File: config.mk
export PLATFORM = ihp-sg13g2
export DESIGN_NAME = mult_div_ctrl
export DESIGN_NICKNAME = d
export VERILOG_FILES = /design/src/rtl/mult_div_pkg.sv /design/src/rtl/booth_step.sv /design/src/rtl/mult_div_ctrl.sv
export SDC_FILE = /design/constraint.sdc
export NUM_CORES = 1
export LEC_CHECK = 0
export ABC_AREA = 1
export BUFFER_PORTS_ARGS = -buffer_cell sg13g2_buf_2
export CAP_MARGIN = 20
export CORE_UTILIZATION = 60
export DETAILED_ROUTE_END_ITERATION = 8
export GPL_TIMING_DRIVEN = 0
export MAX_ROUTING_LAYER = Metal4
export PLACE_DENSITY = 0.88
export SLEW_MARGIN = 20
export SYNTH_ARGS = -nofsm -noshare
export SYNTH_HDL_FRONTEND = slang
export SYNTH_HIERARCHICAL = 1
export SYNTH_SLANG_ARGS = --single-unit
File: constraint.sdc
create_clock -name clock -period 9.2 [get_ports clock]
set_input_delay 0 -clock clock [delete_from_list [all_inputs] [get_ports clock]]
set_output_delay 0 -clock clock [all_outputs]
set_load 0.005 [all_outputs]
File: src/rtl/mult_div_pkg.sv
// Shared types and constants for the multiply/divide unit: FSM encoding, operand width, iteration counts.
package mult_div_pkg;
  localparam int WIDTH     = 32;
  localparam int MULT_ITER = 16;
  localparam int DIV_ITER  = 32;
  localparam int ACC_W     = 2 * WIDTH + 2;
  localparam int CNT_W     = $clog2(DIV_ITER);

  typedef enum logic [1:0] { IDLE, MULT, DIV, FIN } state_t;

  function automatic logic [WIDTH-1:0] magnitude(input logic [WIDTH-1:0] v);
    return v[WIDTH-1] ? -v : v;
  endfunction
endpackage

File: src/rtl/booth_step.sv
// One radix-4 Booth iteration: add the recoded partial product to the accumulator top, then shift right by 2.
module booth_step
  import mult_div_pkg::*;
(
  input  logic [2:0]       digit,
  input  logic [WIDTH-1:0] mcand,
  input  logic [ACC_W-1:0] acc_in,
  output logic [ACC_W-1:0] acc_out
);
  localparam int SUM_W = WIDTH + 3;

  logic [SUM_W-1:0]       m_ext;
  logic [SUM_W-1:0]       part;
  logic [SUM_W-1:0]       sum;
  logic [SUM_W+WIDTH:0]   wide;

  always_comb begin
    m_ext = {{3{mcand[WIDTH-1]}}, mcand};
    case (digit)
      3'b001, 3'b010: part = m_ext;
      3'b011:         part = {m_ext[SUM_W-2:0], 1'b0};
      3'b100:         part = -{m_ext[SUM_W-2:0], 1'b0};
      3'b101, 3'b110: part = -m_ext;
      default:        part = '0;
    endcase
    // Two guard bits keep +/-2M from overflowing the 33-bit upper half before the shift.
    sum     = {{2{acc_in[ACC_W-1]}}, acc_in[ACC_W-1:WIDTH+1]} + part;
    wide    = {sum, acc_in[WIDTH:0]};
    acc_out = wide[SUM_W+WIDTH:2];
  end
endmodule

File: src/rtl/mult_div_ctrl.sv
// Sequential signed multiply (radix-4 Booth) / divide (non-restoring) unit with HI/LO result registers.
// The divide path exists only when MULT_DIV_CTRL_DIV_EN is defined; otherwise start_div is ignored.
module mult_div_ctrl #(
  parameter int WIDTH = 32
) (
  input  logic             clock,
  input  logic             reset_n,
  input  logic             start_mult,
  input  logic             start_div,
  input  logic [WIDTH-1:0] a,
  input  logic [WIDTH-1:0] b,
  output logic             busy,
  output logic             done,
  output logic             div_by_zero,
  output logic [WIDTH-1:0] hi,
  output logic [WIDTH-1:0] lo
);
  import mult_div_pkg::*;

  state_t           state, state_next;
  logic [CNT_W-1:0] count;
  logic [ACC_W-1:0] acc, acc_mult;
  logic [WIDTH-1:0] operand;
  logic             accept_mult, accept_div, last_iter;

  assign accept_mult = (state == IDLE) && start_mult;
  assign last_iter   = (count == '0);

  booth_step u_booth_step (
    .digit   (acc[2:0]),
    .mcand   (operand),
    .acc_in  (acc),
    .acc_out (acc_mult)
  );

`ifdef MULT_DIV_CTRL_DIV_EN
  logic             neg_quo, neg_rem, dbz;
  logic [WIDTH+1:0] rem_shift, rem_new;
  logic [WIDTH-1:0] quo_new, rem_fix, quo_res, rem_res;

  assign accept_div  = (state == IDLE) && start_div && !start_mult;
  assign div_by_zero = dbz;

  // Partial remainder lives in acc[ACC_W-1:WIDTH]; dividend bits shift out of acc[WIDTH-1:0] as quotient bits enter.
  always_comb begin
    rem_shift = acc[ACC_W-2:WIDTH-1];
    rem_new   = acc[ACC_W-1] ? rem_shift + {2'b00, operand} : rem_shift - {2'b00, operand};
    quo_new   = {acc[WIDTH-2:0], ~rem_new[WIDTH+1]};
    rem_fix   = rem_new[WIDTH-1:0] + (rem_new[WIDTH+1] ? operand : '0);
    quo_res   = neg_quo ? -quo_new : quo_new;
    rem_res   = neg_rem ? -rem_fix : rem_fix;
  end
`else
  logic unused_start_div;
  assign accept_div       = 1'b0;
  assign div_by_zero      = 1'b0;
  assign unused_start_div = start_div;
`endif

  always_ff @(posedge clock or negedge reset_n) begin
    if (!reset_n) state <= IDLE;
    else          state <= state_next;
  end

  always_comb begin
    state_next = state;
    case (state)
      IDLE: begin
        if (accept_mult)     state_next = MULT;
        else if (accept_div) state_next = (b == '0) ? FIN : DIV;
      end
      MULT, DIV: if (last_iter) state_next = FIN;
      FIN:       state_next = IDLE;
      default:   state_next = IDLE;
    endcase
  end

  always_comb begin
    busy = (state == MULT) || (state == DIV);
    done = (state == FIN);
  end

  // Results are written on the final iteration edge so hi/lo are already valid in the FIN (done) cycle.
  always_ff @(posedge clock or negedge reset_n) begin
    if (!reset_n) begin
      count   <= '0;
      acc     <= '0;
      operand <= '0;
      hi      <= '0;
      lo      <= '0;
`ifdef MULT_DIV_CTRL_DIV_EN
      neg_quo <= 1'b0;
      neg_rem <= 1'b0;
      dbz     <= 1'b0;
`endif
    end else begin
      if (accept_mult) begin
        count   <= CNT_W'(MULT_ITER - 1);
        acc     <= {{(ACC_W-WIDTH-1){1'b0}}, b, 1'b0};
        operand <= a;
`ifdef MULT_DIV_CTRL_DIV_EN
        dbz     <= 1'b0;
`endif
      end
`ifdef MULT_DIV_CTRL_DIV_EN
      else if (accept_div) begin
        count   <= CNT_W'(DIV_ITER - 1);
        acc     <= {{(ACC_W-WIDTH){1'b0}}, magnitude(a)};
        operand <= magnitude(b);
        neg_quo <= a[WIDTH-1] ^ b[WIDTH-1];
        neg_rem <= a[WIDTH-1];
        dbz     <= (b == '0);
      end else if (state == DIV) begin
        acc <= {rem_new, quo_new};
        if (!last_iter) count <= count - 1'b1;
        else begin
          hi <= rem_res;
          lo <= quo_res;
        end
      end
`endif
      else if (state == MULT) begin
        acc <= acc_mult;
        if (!last_iter) count <= count - 1'b1;
        else begin
          hi <= acc_mult[ACC_W-2:WIDTH+1];
          lo <= acc_mult[WIDTH:1];
        end
      end
    end
  end
endmodule

==> impl_metrics.json, run 1 <==
{
  "status": "finished, violations left",
  "violations": "max-fanout violations",
  "synth_cells": 1208,
  "antenna_found_initial": 0,
  "place_hpwl_um": 30050,
  "viasPerCell": 6.531,
  "drt-pass1-iter-count": 5,
  "ioPinCount": 135,
  "gp_congestion": 0.6207,
  "fin_crit_sh": 0.4517,
  "final_hold_viol_count": 0,
  "dieHeight_um": 206.4,
  "seq_area_frac_synth": 0.4697,
  "clock-root-buffer": "buf_8",
  "gr-total-overflow": 0,
  "setup_viol": 0,
  "wl_per_cell_um": 29.28,
  "crit_required_ns": 9.44,
  "slew_headroom": 0.8024,
  "routed_wl_um": 44970,
  "slew_viol_final": 0,
  "criticalPathCategory": "flop to flop",
  "nNetsFinal": 1597,
  "grt_util_metal4": 0.02610,
  "hold_class": "input port to asynchronous set/reset pin",
  "avgSynthCellArea_um2": 14.59,
  "fmax_ghz": 0.2407,
  "cts-buffers-inserted": 49,
  "yosysWarnings": 4,
  "io_buffers": 132,
  "cts-resized-gates": 0,
  "fin_setup_tns_ns": 0,
  "crit_path_start": "operand[1]",
  "drv_fanout": 1,
  "grt_pass1_wl_um": 68780,
  "initial_utilization": 0.6202,
  "busiest_layer": "Metal2",
  "crit_path_start_kind": "flop",
  "ys_ff_latch": 169,
  "finClkSkew_ns": 0.01167,
  "drc": 0,
  "grt_pass1_vias": 9668,
  "fin_hold_ws_ns": 0.1502,
  "final_cell_mix": "319 x nand2_1, 169 x dfrbpq_1, 153 x inv_1, 146 x o21ai_1, 141 x buf_2",
  "tap_cells": 0,
  "grt_max_degree": 17,
  "fin_crit_ns": 4.155,
  "antenna_left": 0,
  "maxCapViolations": 0,
  "critPathArrivalTime_ns": 4.40,
  "groute.layer.metal2.usage": 0.3623,
  "synth_cell_types": 34,
  "cp_slowest_cell": "nand4_1",
  "drtIter0Drc": 1123,
  "crit-reg2reg-launch": "operand[1]",
  "grt_setup_unrepaired": "no",
  "synth_fp_nets": 1276,
  "syn_to_final_growth_pct": 24.58,
  "synth_area_um2": 17630,
  "grt.metal3_usage": 0.1956,
  "antennaDiodeCount": 0,
  "clk_latency_ns": 0.38,
  "drive_gt1_frac": 0.1660,
  "worstReg2RegEnd": "hi[31]",
  "crit_path_max_fanout": 5,
  "fp-row-count": 44,
  "cts_tree": "done",
  "n_fill_cell": 1085,
  "worst_pin_slew_ns": 0.4954,
  "rr_worst_depth": 36,
  "clk_pin_slew_ns": 0.03,
  "htreeDepth": 5,
  "cts.sinks": 169,
  "critPathCaptureType": "flop",
  "die_width_um": 206.4,
  "crit_top_cell": "nand2_2",
  "core_um2": 28420,
  "cp_slowest_stage_delay_ns": 0.26,
  "die_area_um2": 42600,
  "r2r_setup_slack_ns": 5.04,
  "mostFrequentLayoutCell": "nand2_1",
  "crit_end": "hi[31]",
  "vias": 10030,
  "cts.path.max_buffers": 3,
  "track_usage": 0.1948
}
==> Yosys cell counts <==
library cell / instances / area (um2)
nor3_1: 6 / 54.43
or2_1: 17 / 154.2
o21ai_1: 146 / 1325
nand2b_1: 6 / 54.43
nor2b_1: 13 / 117.9
buf_4: 13 / 188.7
xnor2_1: 38 / 551.6
nand2_2: 16 / 174.2
nand3_1: 61 / 553.4
inv_2: 5 / 36.29
and2_1: 7 / 63.50
nor2b_2: 1 / 12.70
nand3b_1: 4 / 50.80
a221oi_1: 6 / 87.09
inv_1: 144 / 783.8
buf_16: 4 / 181.4
nor3_2: 3 / 48.99
inv_4: 1 / 10.89
a21o_1: 4 / 50.80
a21oi_1: 17 / 154.2
nor2_1: 39 / 283.0
xor2_1: 17 / 246.8
buf_8: 11 / 259.5
nand4_1: 7 / 76.20
nor2_2: 10 / 108.9
tielo: 1 / 7.258
dfrbpq_1: 169 / 8279
and3_1: 1 / 12.70
nand2b_2: 1 / 14.52
buf_2: 9 / 81.65
mux2_1: 32 / 580.6
nand2_1: 319 / 2315
a22oi_1: 35 / 379.7
buf_1: 45 / 326.6
==> per-stage QoR <==
stage	setup WS, ns	instance area, um2	util	std cells
after CTS	5.195	21960	0.7727	1536
after global placement	5.444	18820	0.6623	1340
after floorplan	5.880	17630	-	1208
final	5.045	21960	0.7727	1536
after detailed placement	5.288	19360	0.6812	1414
after global routing	4.729	21960	0.7727	1536
==> routing by layer <==
| metal | up-vias | wire [um] |
|---|---|---|
| Metal5 | - | 0 |
| Metal4 | 0 | 5541 |
| Metal3 | 769 | 17900 |
| Metal2 | 4632 | 21520 |
| Metal1 | 4631 | - |
==> sequential cells by signal (all words and copies together) (netlist names) <==
register / flops
hi: 32
operand: 32
count: 5
state: 2
lo: 32
acc: 66
==> logic make-up (layout without fill, tap and decap cells) <==
kind of cell	Yosys count	in the layout	share of synthesized area
buffers and inverters	232	560	0.1060
DFF	169	169	0.4697
and+or+nand+nor	511	511	0.2323
AOI/OAI and AO/OA	208	208	0.1133
xor gates and xnor gates	55	55	0.04529
muxes	32	32	0.03294
other	1	1	0.0004118
==> final cells by class <==
| class | instances | area, um2 | share of cell area |
|---|---|---|---|
| plain buffers | 82 | 1038 | 0.04726 |
| clock inverters | 9 | 48.99 | 0.002231 |
| inverters | 150 | 831.0 | 0.03784 |
| clock buffers | 49 | 1504 | 0.06850 |
| multi-input cells | 806 | 7472 | 0.3402 |
| flip-flops and latches | 169 | 8279 | 0.3770 |
| repair buffers | 270 | 2780 | 0.1266 |
| tie cells | 1 | 7.258 | 0.0003305 |
==> how the worst min path moves through the flow <==
stage	slack, ns	endpoint	startpoint	depth (start not counted)
floorplan	0.1	acc[0]	reset_n	0
global placement	0.19	operand[3]	a[3]	2
detailed placement	0.19	operand[3]	a[3]	2
CTS	0.08	acc[65]	start_mult	6
global route	0.16	operand[19]	a[19]	3
finish	0.15	hi[8]	reset_n	3
==> worst max-delay path: cells and delay by family (launching register included) <==
family                 cells  cell delay, ns
AO/OA/AOI/OAI              3            0.25
XOR/XNOR                   1            0.13
buffers and inverters      3            0.25
flip-flops                 1            0.23
AND/OR/NAND/NOR           29            3.15
==> timing repair <==
action | in CTS | in global routing
hold buffers | 64 | 0
hold endpoints to repair | 64 | 0
setup buffers | 0 | 0
Power of run 1 is not shown: default switching activity piles up to over one toggle a cycle in this logic, so the estimate is an artifact.
==> run 2: changes to the inputs <==
- CORE_UTILIZATION: 60 -> 53
- PLACE_DENSITY: 0.88 -> 0.83
- clock period: 9.2 -> 3.75 ns (I/O delays scaled with it)
==> impl_metrics.json, run 2 (synthesis gave the netlist of run 1 again) <==
{
  "status": "finished, violations left",
  "violations": "max-fanout violations",
  "cts.path.max_buffers": 3,
  "gp_congestion": 0.6384,
  "cp_slowest_stage_delay_ns": 0.23,
  "viasPerCell": 6.200,
  "cp_slowest_cell": "dfrbpq_1",
  "track_usage": 0.1597,
  "grt_setup_unrepaired": "yes",
  "hold_class": "input port to flop",
  "n_fill_cell": 1496,
  "final_hold_viol_count": 0,
  "grt_max_degree": 17,
  "vias": 9784,
  "antenna_left": 0,
  "finish.utilization": 0.6925,
  "grt_pass1_vias": 9304,
  "initial_utilization": 0.5454,
  "dieHeight_um": 217.4,
  "clk_latency_ns": 0.39,
  "nNetsFinal": 1639,
  "antenna_found_initial": 0,
  "htreeDepth": 5,
  "setup_viol": 0,
  "grt_pass1_wl_um": 63580,
  "final_cell_mix": "304 x nand2_1, 167 x dfrbpq_1, 158 x buf_1, 151 x inv_1, 146 x o21ai_1",
  "gr-total-overflow": 0,
  "crit_required_ns": 3.99,
  "mostFrequentLayoutCell": "nand2_1",
  "drv_fanout": 1,
  "largest_reg_flops": 66,
  "critPathArrivalTime_ns": 3.94,
  "slew_viol_final": 0,
  "crit_path_max_fanout": 5,
  "drc": 0,
  "finClkSkew_ns": 0.03028,
  "clk_pin_slew_ns": 0.03,
  "drtIter0Drc": 822,
  "fin_crit_ns": 3.703,
  "fmax_ghz": 0.2701,
  "fin_setup_tns_ns": 0,
  "fin_crit_sh": 0.9874,
  "maxCapViolations": 0,
  "drive_gt1_frac": 0.1812,
  "crit_path_start_kind": "flop",
  "wl_per_cell_um": 26.71,
  "cts_tree": "done",
  "syn_to_final_growth_pct": 26.97,
  "core_um2": 32320,
  "tap_cells": 0,
  "die_area_um2": 47250,
  "largest_register": "acc",
  "io_buffers": 132,
  "critPathCaptureType": "flop",
  "criticalPathCategory": "flop to flop",
  "r2r_setup_slack_ns": 0.05,
  "fin_hold_ws_ns": 0.1056,
  "cts-buffers-inserted": 49,
  "drt-pass1-iter-count": 5,
  "die_width_um": 217.4,
  "dpl_cell_area_um2": 19380,
  "routed_wl_um": 42140,
  "clock-root-buffer": "buf_8",
  "antennaDiodeCount": 0,
  "fin_area_um2": 22380,
  "cts.sinks": 169,
  "slew_headroom": 0.8167,
  "fp-row-count": 47,
  "place_hpwl_um": 29780,
  "ioPinCount": 135,
  "worst_pin_slew_ns": 0.4596
}
run 2: cell types whose count changed in the layout (fill, tap and decap cells not counted), sizes merged:
cell,delta
buf,+42
run 2: layer usage:
layer   GRT usage  wire [um]
Metal3     0.1722      17450
Metal2     0.2957      20840
Metal5          -          0
Metal4   0.007628       3850
run 2: through the flow:
stage | instances | setup WS (ns)
after floorplan | 1208 | 0.4300
after global placement | 1340 | -0.01912
after detailed placement | 1416 | -0.1455
after CTS | 1540 | 0.008844
after global routing | 1578 | -0.2399
final | 1578 | 0.04736
run 2: area by class of cell:
cell class	instances	area [um2]	area share
multi-input combinational	806	7575	0.3385
inverter	150	834.6	0.03729
clock inverter	9	48.99	0.002189
clock buffer	49	1504	0.06721
timing repair buffer	312	3090	0.1381
sequential	169	8283	0.3701
buffer	82	1038	0.04637
tie	1	7.258	0.0003243
run 2: what timing repair did:
action,4_1_cts,5_1_grt
endpoints found under the hold margin,64,0
gates resized for setup,0,30
pin swaps,2,27
hold buffers,64,0
setup buffers,2,38
setup endpoints to repair,7,27
cloned,0,0
run 2: final timing paths:
kind / startpoint / end / depth (start not counted)
max in group asynchronous: reset_n / acc[23] / 6
min: start_mult / acc[6] / 6
max: operand[2] / acc[65] / 36
max reg2reg: operand[2] / acc[65] / 36
min reg2reg: hi[29] / hi[29] / 2
min in group asynchronous: reset_n / acc[63] / 3
run 2: critical path: cells and delay by family, from the launching register on:
family	cells	cell delay, ns
AOI/OAI and AO/OA	2	0.10
and+or+nand+nor	29	2.82
DFF	1	0.23
buffers and inverters	5	0.40
Power of run 2 is left out for the same reason.
==> run 3: changes to the inputs <==
- GPL_TIMING_DRIVEN: 0 -> not set
==> impl_metrics.json, run 3 (synthesis gave the netlist of run 1 again) <==
{
  "timing.final.ws_setup_ns": 0.06153,
  "vias": 9074,
  "slew_viol_final": 0,
  "hold_class": "input port to flop",
  "crit_required_ns": 3.99,
  "viasPerCell": 6.013,
  "violations": "max-fanout violations",
  "grt_setup_unrepaired": "yes",
  "finClkSkew_ns": 0.009133,
  "antennaDiodeCount": 0,
  "grt_max_degree": 17,
  "initial_utilization": 0.5454,
  "antenna_left": 0,
  "wl_per_cell_um": 24.56,
  "cts_tree": "done",
  "ioPinCount": 135,
  "worst_pin_slew_ns": 0.3042,
  "io_buffers": 132,
  "cts-buffers-inserted": 49,
  "crit_path_start_kind": "flop",
  "core_um2": 32320,
  "final_hold_viol_count": 0,
  "fmax_ghz": 0.2711,
  "status": "finished, violations left",
  "n_fill_cell": 1520,
  "criticalPathCategory": "flop to flop",
  "place_hpwl_um": 26500,
  "critPathCaptureType": "flop",
  "track_usage": 0.1404,
  "fp-row-count": 47,
  "gr-total-overflow": 0,
  "critPathArrivalTime_ns": 3.93,
  "syn_to_final_growth_pct": 21.30,
  "cpLargestDelayFamily": "simple AND/OR/NAND/NOR gates",
  "grt_pass1_vias": 8807,
  "post-place-ws_ns": 0.1117,
  "drtIter0Drc": 621,
  "cp_slowest_cell": "dfrbpq_2",
  "setup_viol": 0,
  "slew_headroom": 0.8787,
  "drc": 0,
  "cts.path.max_buffers": 3,
  "htreeDepth": 5,
  "crit_buf_inv": 3,
  "crit_top_cell": "nor2_2",
  "largest_register": "acc",
  "fin_crit_ns": 3.688,
  "gp_congestion": 0.6347,
  "die_width_um": 217.4,
  "grt_pass1_wl_um": 57150,
  "drv_fanout": 1,
  "nNetsFinal": 1570,
  "cp_slowest_stage_delay_ns": 0.20,
  "cts.sinks": 169,
  "final_cell_mix": "314 x nand2_1, 167 x dfrbpq_1, 152 x inv_1, 146 x o21ai_1, 133 x buf_2",
  "mostFrequentLayoutCell": "nand2_1",
  "clk_latency_ns": 0.37,
  "maxCapViolations": 0,
  "fin_crit_sh": 0.9836,
  "clock-root-buffer": "buf_8",
  "crit_path_max_fanout": 5,
  "drt-pass1-iter-count": 5,
  "tap_cells": 0,
  "final-seq-area_um2": 8283,
  "multi_input_area_um2": 7515,
  "dieHeight_um": 217.4,
  "antenna_found_initial": 0,
  "routed_wl_um": 37060,
  "largest_reg_flops": 66,
  "clk_pin_slew_ns": 0.03,
  "drive_gt1_frac": 0.1544,
  "die_area_um2": 47250
}
-- run 3: changes by cell type in the layout (fill, tap and decap cells not counted), moves of 10 or more --
| cell | before | now |
|---|---|---|
| buf_4 | 13 | 0 |
| nand2_1 | 304 | 314 |
| nand2_2 | 31 | 21 |
| buf_2 | 144 | 133 |
| buf_1 | 158 | 127 |
| buf_8 | 44 | 33 |
-- run 3: area by class of cell --
cell class | instances | area share
repair buffers | 325 | 0.1492
clock buffers | 49 | 0.07035
multi-input cells | 806 | 0.3515
flip-flops and latches | 169 | 0.3874
tie cells | 1 | 0.0003394
clock inverters | 9 | 0.002291
inverters | 150 | 0.03895
-- run 3: final timing paths --
kind | startpoint | end | slack (ns) | cells after the start
worst max-delay path | operand[1] | hi[31] | 0.06 | 32
worst min-delay path | start_mult | operand[0] | 0.06 | 3
worst max register to register | operand[1] | hi[31] | 0.06 | 32
worst min register to register | count[4] | count[4] | 0.28 | 2
max in group asynchronous | reset_n | lo[7] | 2.32 | 7
min in group asynchronous | reset_n | hi[10] | 0.26 | 2
-- run 3: stage by stage --
stage,cells,cell area [um2],hold WS [ns],TNS (ns),utilization
2_1_floorplan,1208,17630,0.09701,0,-
3_3_place_gp,1352,18470,0.1917,0,0.5714
3_5_place_dp,1352,18470,0.1926,0,0.5714
4_1_cts,1475,21080,0.03260,0,0.6523
5_1_grt,1509,21380,0.04191,-1.316,0.6615
6_report,1509,21380,0.05537,0,0.6615
-- run 3: layer usage --
metal	track usage	routed length (um)	vias up
Metal1	-	-	4581
Metal2	0.2633	19450	4091
Metal3	0.1485	14960	402
Metal4	0.006884	2646	0
Metal5	-	0	-
-- run 3: worst reg2reg max path, delay by kind of cell, from the launching register on --
family / cells / stage delay, ns
simple gates: 25 / 2.76
buf+inv: 3 / 0.23
compound gates: 3 / 0.22
flops: 1 / 0.20
xor+xnor: 1 / 0.14
-- run 3: timing repair --
item / CTS / global route
gates resized for setup: 0 / 15
endpoints found under the hold margin: 66 / 0
endpoints found under the setup margin: 0 / 16
setup buffers: 0 / 34
hold buffers: 65 / 0
Power of run 3 is left out for the same reason.
